<file path="src/rtl/sna_pkg.sv">
// Shared SNA definitions: flit field layout, flit type codes and request FSM states.
// Used by the request path, the response path and the tests.
package sna_pkg;

    localparam int SNA_FLIT_W = 37;
    localparam int TYPE_MSB   = 36;
    localparam int TYPE_LSB   = 35;
    localparam int VC_MSB     = 34;
    localparam int VC_LSB     = 32;
    localparam int VC_W       = VC_MSB - VC_LSB + 1;
    localparam int PAYLOAD_W  = 32;

    typedef enum logic [1:0] {
        FLIT_HDR_RD = 2'b00,
        FLIT_HDR_WR = 2'b01,
        FLIT_BODY   = 2'b10,
        FLIT_TAIL   = 2'b11
    } flit_type_e;

    typedef enum logic [2:0] {
        ST_IDLE        = 3'd0,
        ST_WAIT_TAIL_R = 3'd1,
        ST_WAIT_BODY   = 3'd2,
        ST_WAIT_TAIL_W = 3'd3,
        ST_ISSUE_AR    = 3'd4,
        ST_ISSUE_W     = 3'd5,
        ST_WAIT_RESP   = 3'd6
    } sna_state_e;

endpackage

</file>
<file path="src/rtl/sna_flit_decode.sv">
// Combinational split of a NoC flit into type, VC id and payload.
module sna_flit_decode
    import sna_pkg::*;
#(
    parameter int FLIT_W = SNA_FLIT_W
) (
    input  logic [FLIT_W-1:0]    flit,
    output flit_type_e           ftype,
    output logic [VC_W-1:0]      vc,
    output logic [PAYLOAD_W-1:0] payload
);

    assign ftype   = flit_type_e'(flit[TYPE_MSB:TYPE_LSB]);
    assign vc      = flit[VC_MSB:VC_LSB];
    assign payload = flit[PAYLOAD_W-1:0];

endmodule

</file>
<file path="src/rtl/sna_request.sv">
// SNA request path: collects a NoC read/write packet and issues it as one AXI4-Lite
// request, holding off the NoC until the response path reports completion.
module sna_request
    import sna_pkg::*;
#(
    parameter int FLIT_W = SNA_FLIT_W,
    parameter int ADDR_W = 32,
    parameter int NUM_VC = 8
) (
    input  logic              clock,
    input  logic              reset,
    input  logic [FLIT_W-1:0] noc_data,
    input  logic              is_valid,
    output logic [NUM_VC-1:0] is_on_off,
    output logic [ADDR_W-1:0] awaddr,
    output logic [2:0]        awprot,
    output logic              awvalid,
    input  logic              awready,
    output logic [ADDR_W-1:0] wdata,
    output logic [3:0]        wstrb,
    output logic              wvalid,
    input  logic              wready,
    output logic [ADDR_W-1:0] araddr,
    output logic [2:0]        arprot,
    output logic              arvalid,
    input  logic              arready,
    input  logic              resp_done,
    output logic [2:0]        req_vc,
    output logic              req_is_write,
    output logic              proto_err
);

    flit_type_e           ftype;
    logic [VC_W-1:0]      fvc;
    logic [PAYLOAD_W-1:0] payload;

    sna_flit_decode #(.FLIT_W(FLIT_W)) u_decode (
        .flit    (noc_data),
        .ftype   (ftype),
        .vc      (fvc),
        .payload (payload)
    );

    sna_state_e        state, nxt_state;
    logic [ADDR_W-1:0] nxt_awaddr, nxt_araddr, nxt_wdata;
    logic [3:0]        nxt_wstrb;
    logic [2:0]        nxt_req_vc;
    logic              nxt_req_is_write;
    logic              nxt_awvalid, nxt_wvalid, nxt_arvalid, nxt_err;
    logic              vc_match;

    assign awprot   = 3'b000;
    assign arprot   = 3'b000;
    assign vc_match = (fvc == req_vc);

    always_comb begin
        case (state)
            ST_IDLE, ST_WAIT_TAIL_R, ST_WAIT_BODY, ST_WAIT_TAIL_W: is_on_off = '1;
            default:                                               is_on_off = '0;
        endcase
    end

    always_comb begin
        nxt_state        = state;
        nxt_awaddr       = awaddr;
        nxt_araddr       = araddr;
        nxt_wdata        = wdata;
        nxt_wstrb        = wstrb;
        nxt_req_vc       = req_vc;
        nxt_req_is_write = req_is_write;
        nxt_awvalid      = awvalid;
        nxt_wvalid       = wvalid;
        nxt_arvalid      = arvalid;
        nxt_err          = 1'b0;
        case (state)
            ST_IDLE: begin
                if (is_valid) begin
                    if (ftype == FLIT_HDR_RD || ftype == FLIT_HDR_WR) begin
                        nxt_req_vc       = fvc;
                        nxt_req_is_write = (ftype == FLIT_HDR_WR);
                        if (ftype == FLIT_HDR_WR) begin
                            nxt_awaddr = ADDR_W'(payload);
                            nxt_state  = ST_WAIT_BODY;
                        end else begin
                            nxt_araddr = ADDR_W'(payload);
                            nxt_state  = ST_WAIT_TAIL_R;
                        end
                    end else begin
                        nxt_err = 1'b1;
                    end
                end
            end
            ST_WAIT_TAIL_R: begin
                if (is_valid) begin
                    if (ftype == FLIT_TAIL && vc_match) begin
                        nxt_arvalid = 1'b1;
                        nxt_state   = ST_ISSUE_AR;
                    end else begin
                        nxt_err   = 1'b1;
                        nxt_state = ST_IDLE;
                    end
                end
            end
            ST_WAIT_BODY: begin
                if (is_valid) begin
                    if (ftype == FLIT_BODY && vc_match) begin
                        nxt_wdata = ADDR_W'(payload);
                        nxt_state = ST_WAIT_TAIL_W;
                    end else begin
                        nxt_err   = 1'b1;
                        nxt_state = ST_IDLE;
                    end
                end
            end
            ST_WAIT_TAIL_W: begin
                if (is_valid) begin
                    if (ftype == FLIT_TAIL && vc_match) begin
                        nxt_wstrb   = payload[3:0];
                        nxt_awvalid = 1'b1;
                        nxt_wvalid  = 1'b1;
                        nxt_state   = ST_ISSUE_W;
                    end else begin
                        nxt_err   = 1'b1;
                        nxt_state = ST_IDLE;
                    end
                end
            end
            ST_ISSUE_AR: begin
                nxt_err = is_valid;
                if (arready) begin
                    nxt_arvalid = 1'b0;
                    nxt_state   = ST_WAIT_RESP;
                end
            end
            ST_ISSUE_W: begin
                // Each valid clears on its own handshake; leave once neither remains pending.
                nxt_err     = is_valid;
                nxt_awvalid = awvalid & ~awready;
                nxt_wvalid  = wvalid & ~wready;
                if (!nxt_awvalid && !nxt_wvalid) nxt_state = ST_WAIT_RESP;
            end
            ST_WAIT_RESP: begin
                nxt_err = is_valid;
                if (resp_done) nxt_state = ST_IDLE;
            end
            default: nxt_state = ST_IDLE;
        endcase
    end

    always_ff @(posedge clock or posedge reset) begin
        if (reset) begin
            state        <= ST_IDLE;
            awaddr       <= '0;
            araddr       <= '0;
            wdata        <= '0;
            wstrb        <= '0;
            req_vc       <= '0;
            req_is_write <= 1'b0;
            awvalid      <= 1'b0;
            wvalid       <= 1'b0;
            arvalid      <= 1'b0;
            proto_err    <= 1'b0;
        end else begin
            state        <= nxt_state;
            awaddr       <= nxt_awaddr;
            araddr       <= nxt_araddr;
            wdata        <= nxt_wdata;
            wstrb        <= nxt_wstrb;
            req_vc       <= nxt_req_vc;
            req_is_write <= nxt_req_is_write;
            awvalid      <= nxt_awvalid;
            wvalid       <= nxt_wvalid;
            arvalid      <= nxt_arvalid;
            proto_err    <= nxt_err;
        end
    end

endmodule

</file>
<file path="config.mk">
export PLATFORM = asap7
export DESIGN_NAME = sna_request
export DESIGN_NICKNAME = d
export VERILOG_FILES = /design/src/rtl/sna_pkg.sv /design/src/rtl/sna_flit_decode.sv /design/src/rtl/sna_request.sv
export SDC_FILE = /design/constraint.sdc
export NUM_CORES = 1
export LEC_CHECK = 0
export BUFFER_PORTS_ARGS = -buffer_cell BUFx2_ASAP7_75t_R
export CORE_UTILIZATION = 48
export CORNER = WC
export CTS_CLUSTER_DIAMETER = 15
export DETAILED_ROUTE_END_ITERATION = 8
export PLACE_DENSITY = 0.78
export SLEW_MARGIN = 20
export SYNTH_ARGS = -nofsm -noshare
export SYNTH_HDL_FRONTEND = slang
export SYNTH_SLANG_ARGS = --single-unit
</file>
<file path="constraint.sdc">
# times in ps, capacitances in fF
create_clock -name clock -period 593 [get_ports clock]
set_clock_uncertainty 10 [all_clocks]
set_input_delay 88.95 -clock clock [delete_from_list [all_inputs] [get_ports clock]]
set_output_delay 88.95 -clock clock [all_outputs]
set_load 2 [all_outputs]
</file>
# After elaboration in Yosys (flattened, before gate mapping)
# Cells that the tools add are included.
totals:
  ff_bits: 111
  output_inout_bits: 122
classes:
  n_bitwise: 5
  eq_ne: 20
  reduce_logical: 21
  mux: 27
op_table:
  columns: ["cell", "n"]
  rows:
  - ["two-way mux 3 bit", 10]
  - ["case mux 3 bit (7 select lines)", 1]
  - ["inequality test 2 bit, second input constant", 10]
  - ["AND reduction 3 bit", 4]
  - ["AND reduction 4 bit", 3]
  - ["equality test 3 bit, second input constant", 3]
  - ["two-way mux 1 bit", 9]
  - ["two-way mux 8 bit", 1]
  - ["AND reduction 8 bit", 1]
  - ["equality test 3 x 2 -> 1 bit, second input constant", 2]
  - ["case mux 1 bit (2 select lines)", 3]
  - ["equality test 2 bit, second input constant", 2]
  - ["two-way mux 2 bit", 2]
  - ["case mux 1 bit (4 select lines)", 1]
  - ["nonzero test 2 bit", 2]
  - ["OR reduction 4 bit", 1]
  - ["equality test 3 x 1 -> 1 bit, second input constant", 1]
  - ["equality test 3 bit", 1]
  - ["logical AND 1 bit", 3]
  - ["logical NOT 3 bit", 1]
  - ["inverter 1 bit", 3]
  - ["OR reduction 3 bit", 1]
  - ["AND 1 bit", 2]
  - ["equality test 2 x 1 -> 1 bit, second input constant", 1]
  - ["4 further kinds", 5]

# Longest topological paths before layout
# Gate-level depths: netlist of run 1.
logic_depth:
  depth_word: 6
  ltp_mapped: 9
  mapped_depth_nobuf: 5

# Modules after synthesis
# A second synthesis of run 1 with hierarchy kept.
unflattened:
  hier_cells: 560
  area_unflattened_um2: 79.563
by_module_without_submodules:
  columns: ["mod", "area_per_inst_um2", "cells_per_inst", "n_inst", "seq_area_each_um2"]
  rows:
  - ["sna_request", 76.866, 523, 1, 42.078]
  - ["sna_flit_decode", 2.697, 37, 1, 0.000]

# Least setup slack after synthesis of run 1
# Ideal clock, no wire load.
synth_timing:
  path_type: "flip-flop to flip-flop"
  start: "register state[2]"
  end: "register awaddr[0]"
  n_path_buf: 4
  stages_incl_launch_ff: 10
  t_arrival_ps: 441.1
  t_required_ps: 549.0
  setup_slack_ps: 107.9
  cell_sequence: "DFFASRHQNx1 -> BUFx6f -> NAND2x1 -> OR4x1 -> BUFx6f -> OR2x2 -> BUFx12f -> BUFx12f -> NAND2x1 -> OA21x2"
synth_between:
  elab_chain_len: 2
synth_rtl:
  columns: ["element", "line", "source"]
  rows:
  - ["from (decl)", "sna_request.sv:44", "sna_state_e state, nxt_state;"]
  - ["from (signal assigned)", "sna_request.sv:164", "state <= nxt_state;"]
  - ["logical NOT 3 bit", "sna_request.sv:75", "case (state)"]
  - ["AND reduction 4 bit (no line)", null, null]
  - ["to (signal assigned)", "sna_request.sv:165", "awaddr <= nxt_awaddr;"]
  - ["to (decl)", "sna_request.sv:15", "output logic [ADDR_W-1:0] awaddr,"]
# No other way between the ends.
# A chain may end at the register's enable or synchronous reset.

# Worst setup path in the final report of run 1
layout_timing:
  start: "register req_vc[2]"
  end: "register wdata[23]"
layout_between:
  elab_chain_len: 3
layout_rtl:
  columns: ["element", "line", "source"]
  rows:
  - ["from (decl)", "sna_request.sv:28", "output logic [2:0] req_vc,"]
  - ["from (signal assigned)", "sna_request.sv:169", "req_vc <= nxt_req_vc;"]
  - ["equality test 3 bit", "sna_request.sv:54", "assign vc_match = (fvc == req_vc);"]
  - ["logical AND 1 bit", "sna_request.sv:106", "if (ftype == FLIT_BODY && vc_match) begin"]
  - ["AND reduction 3 bit (no line)", null, null]
  - ["to (signal assigned)", "sna_request.sv:167", "wdata <= nxt_wdata;"]
  - ["to (decl)", "sna_request.sv:19", "output logic [ADDR_W-1:0] wdata,"]
# No other way between the ends.

==> results_dict.tcl, run 1 <==
set metrics [dict create \
    drv_slew 0 \
    dieArea_um2 215 \
    drive_gt1_share_pct 42.7 \
    power.internal_mw 0.519 \
    fillerInstances 827 \
    gp_congestion 0.572 \
    root_buffer "BUFx4" \
    grt_pass1_wl_um 2540 \
    yosysSeqAreaShare_pct 54.7 \
    combPwrFrac_pct 45.1 \
    max_stage_delay_ps 120 \
    synth.most_common_cell "INVx1" \
    synthCells 523 \
    cp.required_ps 652 \
    cts_setup_buffers 0 \
    dp_hpwl_um 1190 \
    hold_viol 0 \
    cts_tree "built" \
    utilization_pct 60.0 \
    critPathKind "flip-flop to flip-flop" \
    diodes 0 \
    htree_num_levels 3 \
    clock_latency_ps 96 \
    cts_sinks 111 \
    yosysTopAreaCellShare_pct 54.7 \
    switching_power_mw 0.271 \
    die_x_um 14.7 \
    tns_ps 0 \
    core_area_um2 156 \
    fmax_ghz 1.99 \
    area_delta_synth_final_pct 21.9 \
    drv_cap 0 \
    dp_cells 860 \
    cp.buffers_inverters 1 \
    via_per_inst 6.13 \
    cellLeakagePower_nw 894 \
    setup_viol 0 \
    outcome "finished, final reports clean" \
    cp.arrival_ps 561 \
    num_rows 46 \
    min_period_ps 502 \
    grt_max_degree 68 \
    tightest_slew_ps 232 \
    end_kind "flip-flop" \
    ctsResizeCount 0 \
    synthTopCellsByCount "INVx1 (117), OA21x2 (112), DFFASRHQNx1 (111)" \
    power_frac_seq_pct 43.8 \
    cts_buffers 9 \
    cp_max_fo 34 \
    totalPowerFinal_mw 0.790 \
    crit_family "simple AND/OR/NAND/NOR gates" \
    cp_slowest_cell "DFFASRHQNx1" \
    grt_remaining_overflow 0 \
    dpl-instance-area_um2 92.2 \
    syn_area_um2 76.9 \
    initial_core_util_pct 49.2 \
    relSlewSlack_pct 27.6 \
    vias 5355 \
    cts.path.max_buffers 2 \
    drt_first_pass_iters 3 \
    p_sw_share_pct 34.2 \
    hold_path_class "primary input to flip-flop" \
    drt_iter0_markers 109 \
    cts_hold_buf 0 \
    ios 166 \
    synth.area.top_cells "DFFASRHQNx1 (55%), OA21x2 (15%), NAND2x1 (8.5%), INVx1 (6.7%), OR2x2 (3.9%)" \
    grt.total_usage_pct 9.24 \
    clkTransAtPathRegs_ps 45 \
    path_cells "XNOR2x1 > OR4x1 > OR3x1 > BUFx3 > NAND2x1 > OA21x2" \
    start_kind "flip-flop" \
    async_flop_share_pct 100 \
    clockPowerShare_pct 11.1 \
    yosys.area.top_type "DFFASRHQNx1" \
    first_global_vias 5192 \
    wl_per_cell_um 1.82 \
    post-route-cell-area_um2 93.7 \
    rsz0062_at_grt "no" \
    finalCritPeriodShare_pct 84.6 \
    final_cells 874 \
    synth_area_per_cell_um2 0.147 \
    synth_cell_types 26 \
    totalWireLength_um 1590 \
    die_h_um 14.7 \
    synth_ff_type "DFFASRHQNx1" \
    yosysWarnings 1 \
    fin_nets 823 \
    ir_drop_mv 2.03 \
    synth_seq_cells 111 \
    numPortBuffers 159 \
    powerDensity_nw_per_um2 8430 \
    drc 0 \
    ant_nets 0 \
]
## power groups by stage
stage / clock, mW / combinational [mW] / sequential, mW
after global placement: 0 / 0.354 / 0.349
after CTS: 0.0889 / 0.359 / 0.346
after global routing: 0.0946 / 0.376 / 0.351
final: 0.0881 / 0.356 / 0.346
after floorplan: 0 / 0.256 / 0.344
after detailed placement: 0 / 0.358 / 0.351
## placed cells by master, fill, tap and decap left out
master,Yosys,final
BUFx2,16,164
INVx1,117,116
OA21x2,112,112
DFFASRHQNx1,111,111
TIEHIx1,1,111
NAND2x1,75,75
OR2x2,34,34
BUFx4,0,9
OR3x1,7,7
TIELOx1,1,6
AND3x1,4,4
AOI21x1,4,4
OR4x1,3,3
XNOR2x1,3,3
AO21x1,3,3
INVx4,0,3
BUFx3,6,3
BUFx10,0,2
BUFx5,0,2
AO21x2,1,1
INVx3,1,1
OAI22x1,1,1
AO32x1,1,1
NOR2x1,1,1
AOI211x1,1,1
OAI21x1,1,1
OA222x2,1,1
OA211x2,1,1
BUFx6f,10,1
## metrics by stage
step           worst slack (ps)  hold WS, ps
6_report                   91.0         13.5
5_1_grt                    74.2         4.66
4_1_cts                    94.7         9.68
3_5_place_dp                100         75.0
3_3_place_gp                106         73.6
2_1_floorplan               108         70.7
## worst paths after layout
check | from | end | slack (ps) | cells after the start
worst min register to register | arvalid | arvalid | 74 | 1
worst max-delay path | req_vc[2] | wdata[23] | 91 | 6
max in group asynchronous | reset | awaddr[3] | 359 | 3
min in group asynchronous | reset | awaddr[4] | 28 | 2
worst max register to register | req_vc[2] | wdata[23] | 91 | 6
worst min-delay path | noc_data[27] | wdata[27] | 13 | 2
## final cells by class
type,instances,area [um^2],area share [%]
Timing Repair Buffer,169,12.5,13.4
Clock inverter,2,0.175,0.187
Sequential cell,111,42.1,44.9
Tie cell,117,5.12,5.46
Multi-Input combinational cell,253,24.5,26.2
Tap cell,92,2.68,2.86
Inverter,118,5.23,5.58
Clock buffer,12,1.40,1.49
## sequential cells by signal, indices dropped and copies added (netlist names)
name and count:
awvalid 1, wstrb 4, araddr 32, awaddr 32, wdata 32, arvalid 1
wvalid 1, state 3, proto_err 1, req_is_write 1, req_vc 3
## logic make-up (layout without fill, tap and decap cells)
kind of cell              count (synthesis)  count (layout)  share of synthesized area, %
buffers and inverters                   157             301                          13.2
AOI/OAI and AO/OA                       126             126                          17.1
and+or+nand+nor                         124             124                          14.2
DFF                                     111             111                          54.7
xor gates and xnor gates                  3               3                         0.683
other                                     2             117                         0.114
## layer usage
layer	vias to the layer above	routed length, um	GRT usage (%)
M7	-	0	0
M6	0	0	0
M5	0	78	3.26
M4	96	200	3.63
M3	394	769	18.6
M2	2914	543	20.0
M1	1951	-	-
No activity file was read; power rests on OpenSTA's default activity.
==> inputs of run 2 (changes only) <==
--- a/config.mk
+++ b/config.mk
@@ -5,12 +5,13 @@
 export SDC_FILE = /design/constraint.sdc
 export NUM_CORES = 1
 export LEC_CHECK = 0
+export ABC_AREA = 1
 export BUFFER_PORTS_ARGS = -buffer_cell BUFx2_ASAP7_75t_R
-export CORE_UTILIZATION = 48
+export CORE_UTILIZATION = 50
 export CORNER = WC
 export CTS_CLUSTER_DIAMETER = 15
 export DETAILED_ROUTE_END_ITERATION = 8
-export PLACE_DENSITY = 0.78
+export PLACE_DENSITY = 0.79
 export SLEW_MARGIN = 20
 export SYNTH_ARGS = -nofsm -noshare
 export SYNTH_HDL_FRONTEND = slang
==> constraint.sdc (replaced) <==
# times in ps, capacitances in fF
create_clock -name clock -period 419 [get_ports clock]
set_clock_uncertainty 10 [all_clocks]
set_input_delay 62.85 -clock clock [delete_from_list [all_inputs] [get_ports clock]]
set_output_delay 62.85 -clock clock [all_outputs]
set_load 2 [all_outputs]
==> results_dict.tcl, run 2 <==
set metrics [dict create \
    outcome "finished, final reports clean" \
    finalCritPeriodShare_pct 98.1 \
    core_area_um2 176 \
    p_sw_share_pct 38.6 \
    dp_hpwl_um 1340 \
    cp.buffers_inverters 2 \
    cp.required_ps 479 \
    synth_cell_types 35 \
    synth.area.top_cells "DFFASRHQNx1 (47%), INVx1 (7.2%), NAND3x1 (6.8%), OAI21x1 (6.0%), NAND2x2 (5.4%)" \
    cp.arrival_ps 471 \
    clockPowerShare_pct 12.3 \
    yosysSeqAreaShare_pct 47.2 \
    final_cell_mix "BUFx2 (217), INVx1 (145), DFFASRHQNx1 (111), TIEHIx1 (111), NAND2x1 (47)" \
    cts_buffers 9 \
    die_h_um 15.4 \
    numPortBuffers 159 \
    power_frac_seq_pct 38.0 \
    drt_first_pass_iters 4 \
    cts_tree "built" \
    max_stage_delay_ps 116 \
    dieArea_um2 236 \
    clock_latency_ps 97 \
    hp-start "awready" \
    num_rows 49 \
    tightest_slew_ps 194 \
    area_delta_synth_final_pct 24.8 \
    fmax_ghz 2.43 \
    yosysTopAreaCellShare_pct 47.2 \
    cp_slowest_cell "DFFASRHQNx1" \
    drv_slew 0 \
    gp_congestion 0.543 \
    synth_ff_type "DFFASRHQNx1" \
    initial_core_util_pct 50.7 \
    first_global_vias 5816 \
    die_x_um 15.4 \
    ant_nets 0 \
    crit_top_cell "NAND2x2" \
    switching_power_mw 0.397 \
    yosysWarnings 1 \
    ir_drop_mv 2.66 \
    synth.most_common_cell "INVx1" \
    synthTopCellsByCount "INVx1 (147), DFFASRHQNx1 (111), NAND2x1 (48)" \
    rsz0062_at_grt "yes" \
    crit_family "simple AND/OR/NAND/NOR gates" \
    via_per_inst 6.00 \
    rrSetupSlack_ps 8 \
    hold_path_class "primary input to flip-flop" \
    crit_start "state[1]" \
    start_kind "flip-flop" \
    critPathKind "flip-flop to flip-flop" \
    totalWireLength_um 1790 \
    end_kind "flip-flop" \
    ios 166 \
    cp_max_fo 23 \
    root_buffer "BUFx4" \
    async_flop_share_pct 100 \
    cts_sinks 111 \
    fin_nets 975 \
    grt_pass1_wl_um 2810 \
    htree_num_levels 3 \
    vias 6187 \
    clkTransAtPathRegs_ps 45 \
    drv_cap 0 \
    path_cells "BUFx6f > NOR2x2 > NAND2x2 > NOR3x2 > BUFx10 > NAND3x1 > NAND2x2" \
    powerDensity_nw_per_um2 9240 \
    grt_max_degree 49 \
    synthCells 615 \
    power.internal_mw 0.630 \
    grt.total_usage_pct 9.42 \
    final_common_cell "BUFx2" \
    syn_area_um2 89.2 \
    min_period_ps 411 \
    grt_remaining_overflow 0 \
    utilization_pct 63.3 \
    combPwrFrac_pct 49.7 \
    drive_gt1_share_pct 35.3 \
    wl_per_cell_um 1.73 \
    cellLeakagePower_nw 1090 \
    synth_area_per_cell_um2 0.145 \
    drc 0 \
    setup_viol 0 \
    relSlewSlack_pct 39.5 \
    drt_iter0_markers 128 \
    synth_seq_cells 111 \
    tns_ps 0 \
    yosys.area.top_type "DFFASRHQNx1" \
    cts.path.max_buffers 2 \
    hold_viol 0 \
    reg_top3 "araddr x32, awaddr x32, wdata x32" \
    r2r-start "state[1]" \
    diodes 0 \
]
## run 2: cell count changes in the layout (fill, tap and decap cells not counted), moves of 6 or more
cell     change
OR2x2       -33
INVx1       +29
AO21x1      +36
OAI21x1     +45
OA21x2      -85
BUFx3        +6
NAND2x1     -28
NAND3x1     +38
BUFx2       +53
OR3x1        -7
NAND2x2     +34
NOR2x1      +42
## run 2: power by group through the flow
stage	Combinational, mW	Sequential, mW	Clock (mW)
after floorplan	0.354	0.398	0
after global placement	0.494	0.400	0
after detailed placement	0.499	0.401	0
after CTS	0.512	0.391	0.127
after global routing	0.538	0.395	0.134
final	0.511	0.391	0.126
## run 2: cell families after synthesis
group                     Yosys count  share of synthesized area [%]
and+or+nand+nor                   180                           23.8
xor gates and xnor gates            3                          0.540
AOI/OAI and AO/OA                 123                           14.5
other                               2                         0.0981
DFF                               111                           47.2
buffers and inverters             196                           13.8
## run 2: worst reg2reg max path: stages, from the launching register on
cell and delay, ps:
DFFASRHQNx1 116, BUFx6f 43, NOR2x2 28, NAND2x2 23, NOR3x2 39, BUFx10 63
NAND3x1 37, NAND2x2 25
## run 2: area by class of cell
| class | count | area, um^2 |
|---|---|---|
| fill | 899 | 64.5 |
| multi-input combinational | 306 | 34.9 |
| clock buffer | 12 | 1.37 |
| tap | 98 | 2.86 |
| clock inverter | 2 | 0.190 |
| timing repair buffer | 234 | 17.8 |
| sequential | 111 | 42.1 |
| tie | 117 | 5.12 |
| inverter | 152 | 6.94 |
## run 2: layer usage
layer	global-route usage (%)	routed length (um)
M7	0	0
M6	0	1
M5	2.92	81
M4	3.63	242
M3	18.5	843
M2	21.3	616
## run 2: through the flow
| step | hold slack [ps] | setup slack (ps) | power [mW] | std cells | cell area [um^2] |
|---|---|---|---|---|---|
| final | 9.42 | 7.79 | 1.03 | 1032 | 111 |
| after global routing | 2.85 | -4.27 | 1.07 | 1032 | 111 |
| after CTS | 4.97 | 4.51 | 1.03 | 1031 | 111 |
| after detailed placement | 72.3 | -9.67 | 0.900 | 976 | 106 |
| after global placement | 73.6 | -5.64 | 0.894 | 976 | 106 |
| after floorplan | 61.4 | -24.4 | 0.753 | 730 | 94.6 |
## run 2: path summary, 6_finish.rpt
check	to	depth (start not counted)
setup / recovery	wdata[19]	7
hold / removal	awvalid	5
hold reg to reg	araddr[4]	1
max in group asynchronous	wdata[27]	4
setup reg to reg	wdata[19]	7
min in group asynchronous	araddr[21]	3
## run 2: timing repair
action                                 CTS  global route
hold buffers                            38             0
gates resized for setup                  0             5
setup endpoints to repair               76            43
setup buffers                            3             1
pin swaps                                0             2
endpoints found under the hold margin   88             0
==> inputs of run 3 (changes only) <==
--- a/config.mk
+++ b/config.mk
@@ -5,13 +5,13 @@
 export SDC_FILE = /design/constraint.sdc
 export NUM_CORES = 1
 export LEC_CHECK = 0
-export ABC_AREA = 1
+export ABC_AREA = 0
 export BUFFER_PORTS_ARGS = -buffer_cell BUFx2_ASAP7_75t_R
-export CORE_UTILIZATION = 50
+export CORE_UTILIZATION = 48
 export CORNER = WC
 export CTS_CLUSTER_DIAMETER = 15
 export DETAILED_ROUTE_END_ITERATION = 8
-export PLACE_DENSITY = 0.79
+export PLACE_DENSITY = 0.78
 export SLEW_MARGIN = 20
 export SYNTH_ARGS = -nofsm -noshare
 export SYNTH_HDL_FRONTEND = slang
==> results_dict.tcl, run 3 (same netlist as run 1, synthesis figures left out) <==
set metrics [dict create \
    ant_nets 0 \
    clock_latency_ps 97 \
    cts_sinks 111 \
    grt.total_usage_pct 9.67 \
    critPathKind "flip-flop to flip-flop" \
    drt_first_pass_iters 4 \
    clkTransAtPathRegs_ps 45 \
    die_h_um 14.7 \
    vias 5660 \
    area_delta_synth_final_pct 32.8 \
    post-route-cell-area_um2 102 \
    ios 166 \
    finalWorstSetupSlack_ps -24.5 \
    die_x_um 14.7 \
    cts_tree "built" \
    grt_pass1_wl_um 2670 \
    relSlewSlack_pct 44.7 \
    drv_cap 0 \
    power.internal_mw 0.765 \
    outcome "finished with violations" \
    fillerInstances 805 \
    final_common_cell "BUFx2" \
    p_sw_share_pct 34.4 \
    totalPowerFinal_mw 1.17 \
    tightest_slew_ps 177 \
    drc 0 \
    clockPowerShare_pct 11.1 \
    max_stage_delay_ps 109 \
    drive_gt1_share_pct 51.5 \
    switching_power_mw 0.401 \
    end_kind "flip-flop" \
    reg_top3 "araddr x32, awaddr x32, wdata x32" \
    start_kind "flip-flop" \
    drv_slew 0 \
    fmax_ghz 2.25 \
    path_cells "XNOR2x1 > OR4x1 > OR3x2 > BUFx16f > NAND2x2 > OA21x2" \
    cp_max_fo 15 \
    hold_viol 0 \
    hold_path_class "primary input to flip-flop" \
    cp.buffers_inverters 1 \
    initial_core_util_pct 49.2 \
    numPortBuffers 159 \
    finalCritPeriodShare_pct 106 \
    first_global_vias 5519 \
    crit_family "simple AND/OR/NAND/NOR gates" \
    htree_num_levels 3 \
    cts.path.max_buffers 2 \
    wl_per_cell_um 1.81 \
    drt_iter0_markers 112 \
    cellLeakagePower_nw 1050 \
    totalWireLength_um 1700 \
    cp_slowest_cell "DFFASRHQNx1" \
    grt_max_degree 50 \
    fin_nets 889 \
    utilization_pct 65.3 \
    ir_drop_mv 2.94 \
    cp.arrival_ps 504 \
    dp_hpwl_um 1230 \
    setup_viol 38 \
    via_per_inst 6.01 \
    dpl-instance-area_um2 95.6 \
    place_ws_ps -23.6 \
    cp.required_ps 479 \
    diodes 0 \
    grt_remaining_overflow 0 \
    root_buffer "BUFx4" \
    num_rows 46 \
    power_frac_seq_pct 42.6 \
    min_period_ps 444 \
    final_cell_mix "BUFx2 (218), INVx1 (115), OA21x2 (112), DFFASRHQNx1 (111), TIEHIx1 (111)" \
    combPwrFrac_pct 46.4 \
    violations "setup timing" \
    powerDensity_nw_per_um2 11400 \
    rsz0062_at_grt "yes" \
    cts_buffers 9 \
    dieArea_um2 215 \
    core_area_um2 156 \
    gp_congestion 0.573 \
]
-- run 3: cell types whose count changed in the layout (fill, tap and decap cells not counted), moves of 30 or more --
cell / before / now
OA21x2: 27 / 112
OAI21x1: 46 / 1
NOR2x1: 43 / 1
NAND3x1: 38 / 0
AO21x1: 39 / 3
OR2x2: 1 / 33
INVx1: 145 / 115
-- run 3: area by class of cell --
| cell class | count | area, um^2 | area share (%) |
|---|---|---|---|
| clock buffer | 13 | 1.55 | 1.51 |
| clock inverter | 2 | 0.160 | 0.157 |
| inverter | 118 | 5.28 | 5.17 |
| multi-input combinational | 253 | 26.6 | 26.1 |
| sequential | 111 | 42.1 | 41.2 |
| tap | 92 | 2.68 | 2.63 |
| tie | 117 | 5.12 | 5.01 |
| timing repair buffer | 235 | 18.6 | 18.2 |
-- run 3: timing repair --
action | in CTS | in global routing
cloned | 0 | 2
hold endpoints to repair | 120 | 1
setup buffers | 3 | 3
pin swaps | 2 | 6
endpoints found under the setup margin | 66 | 87
hold buffers | 39 | 1
gates resized for setup | 8 | 22
-- run 3: final timing paths --
kind	startpoint	end	slack (ps)	cells past startpoint
worst max-delay path	req_vc[1]	wdata[14]	-25	6
worst min-delay path	noc_data[11]	wdata[11]	12	3
worst max register to register	req_vc[1]	wdata[14]	-25	6
worst min register to register	arvalid	arvalid	75	1
max in group asynchronous	reset	araddr[11]	243	4
min in group asynchronous	reset	araddr[24]	13	3
-- run 3: stage by stage --
stage | TNS, ps | std cells | hold WS [ps]
after global routing | -1189 | 941 | 4.75
after floorplan | -4829 | 638 | 67.7
after detailed placement | -900 | 878 | 76.5
final | -705 | 941 | 12.5
after CTS | -679 | 935 | 3.22
after global placement | -640 | 878 | 74.1
-- run 3: tightest hold or removal path: stages --
cell and delay [ps]:
BUFx2 23, BUFx2 30, OA21x2 35
-- run 3: power groups by stage --
stage / clock [mW] / combinational, mW / sequential [mW]
2_1_floorplan: 0 / 0.374 / 0.495
3_3_place_gp: 0 / 0.522 / 0.501
3_5_place_dp: 0 / 0.530 / 0.504
4_1_cts: 0.131 / 0.539 / 0.496
5_1_grt: 0.138 / 0.569 / 0.503
6_report: 0.129 / 0.541 / 0.497
-- run 3: metal layers --
| metal | wire length (um) | up-vias | global-route usage, % | share of wire [%] |
|---|---|---|---|---|
| M1 | - | 2084 | - | - |
| M2 | 583 | 3096 | 20.7 | 34 |
| M6 | 0 | 0 | 0 | 0 |
| M3 | 852 | 374 | 19.7 | 50 |
| M7 | 0 | - | 0 | 0 |
| M5 | 83 | 0 | 3.69 | 4.9 |
| M4 | 182 | 106 | 3.39 | 11 |
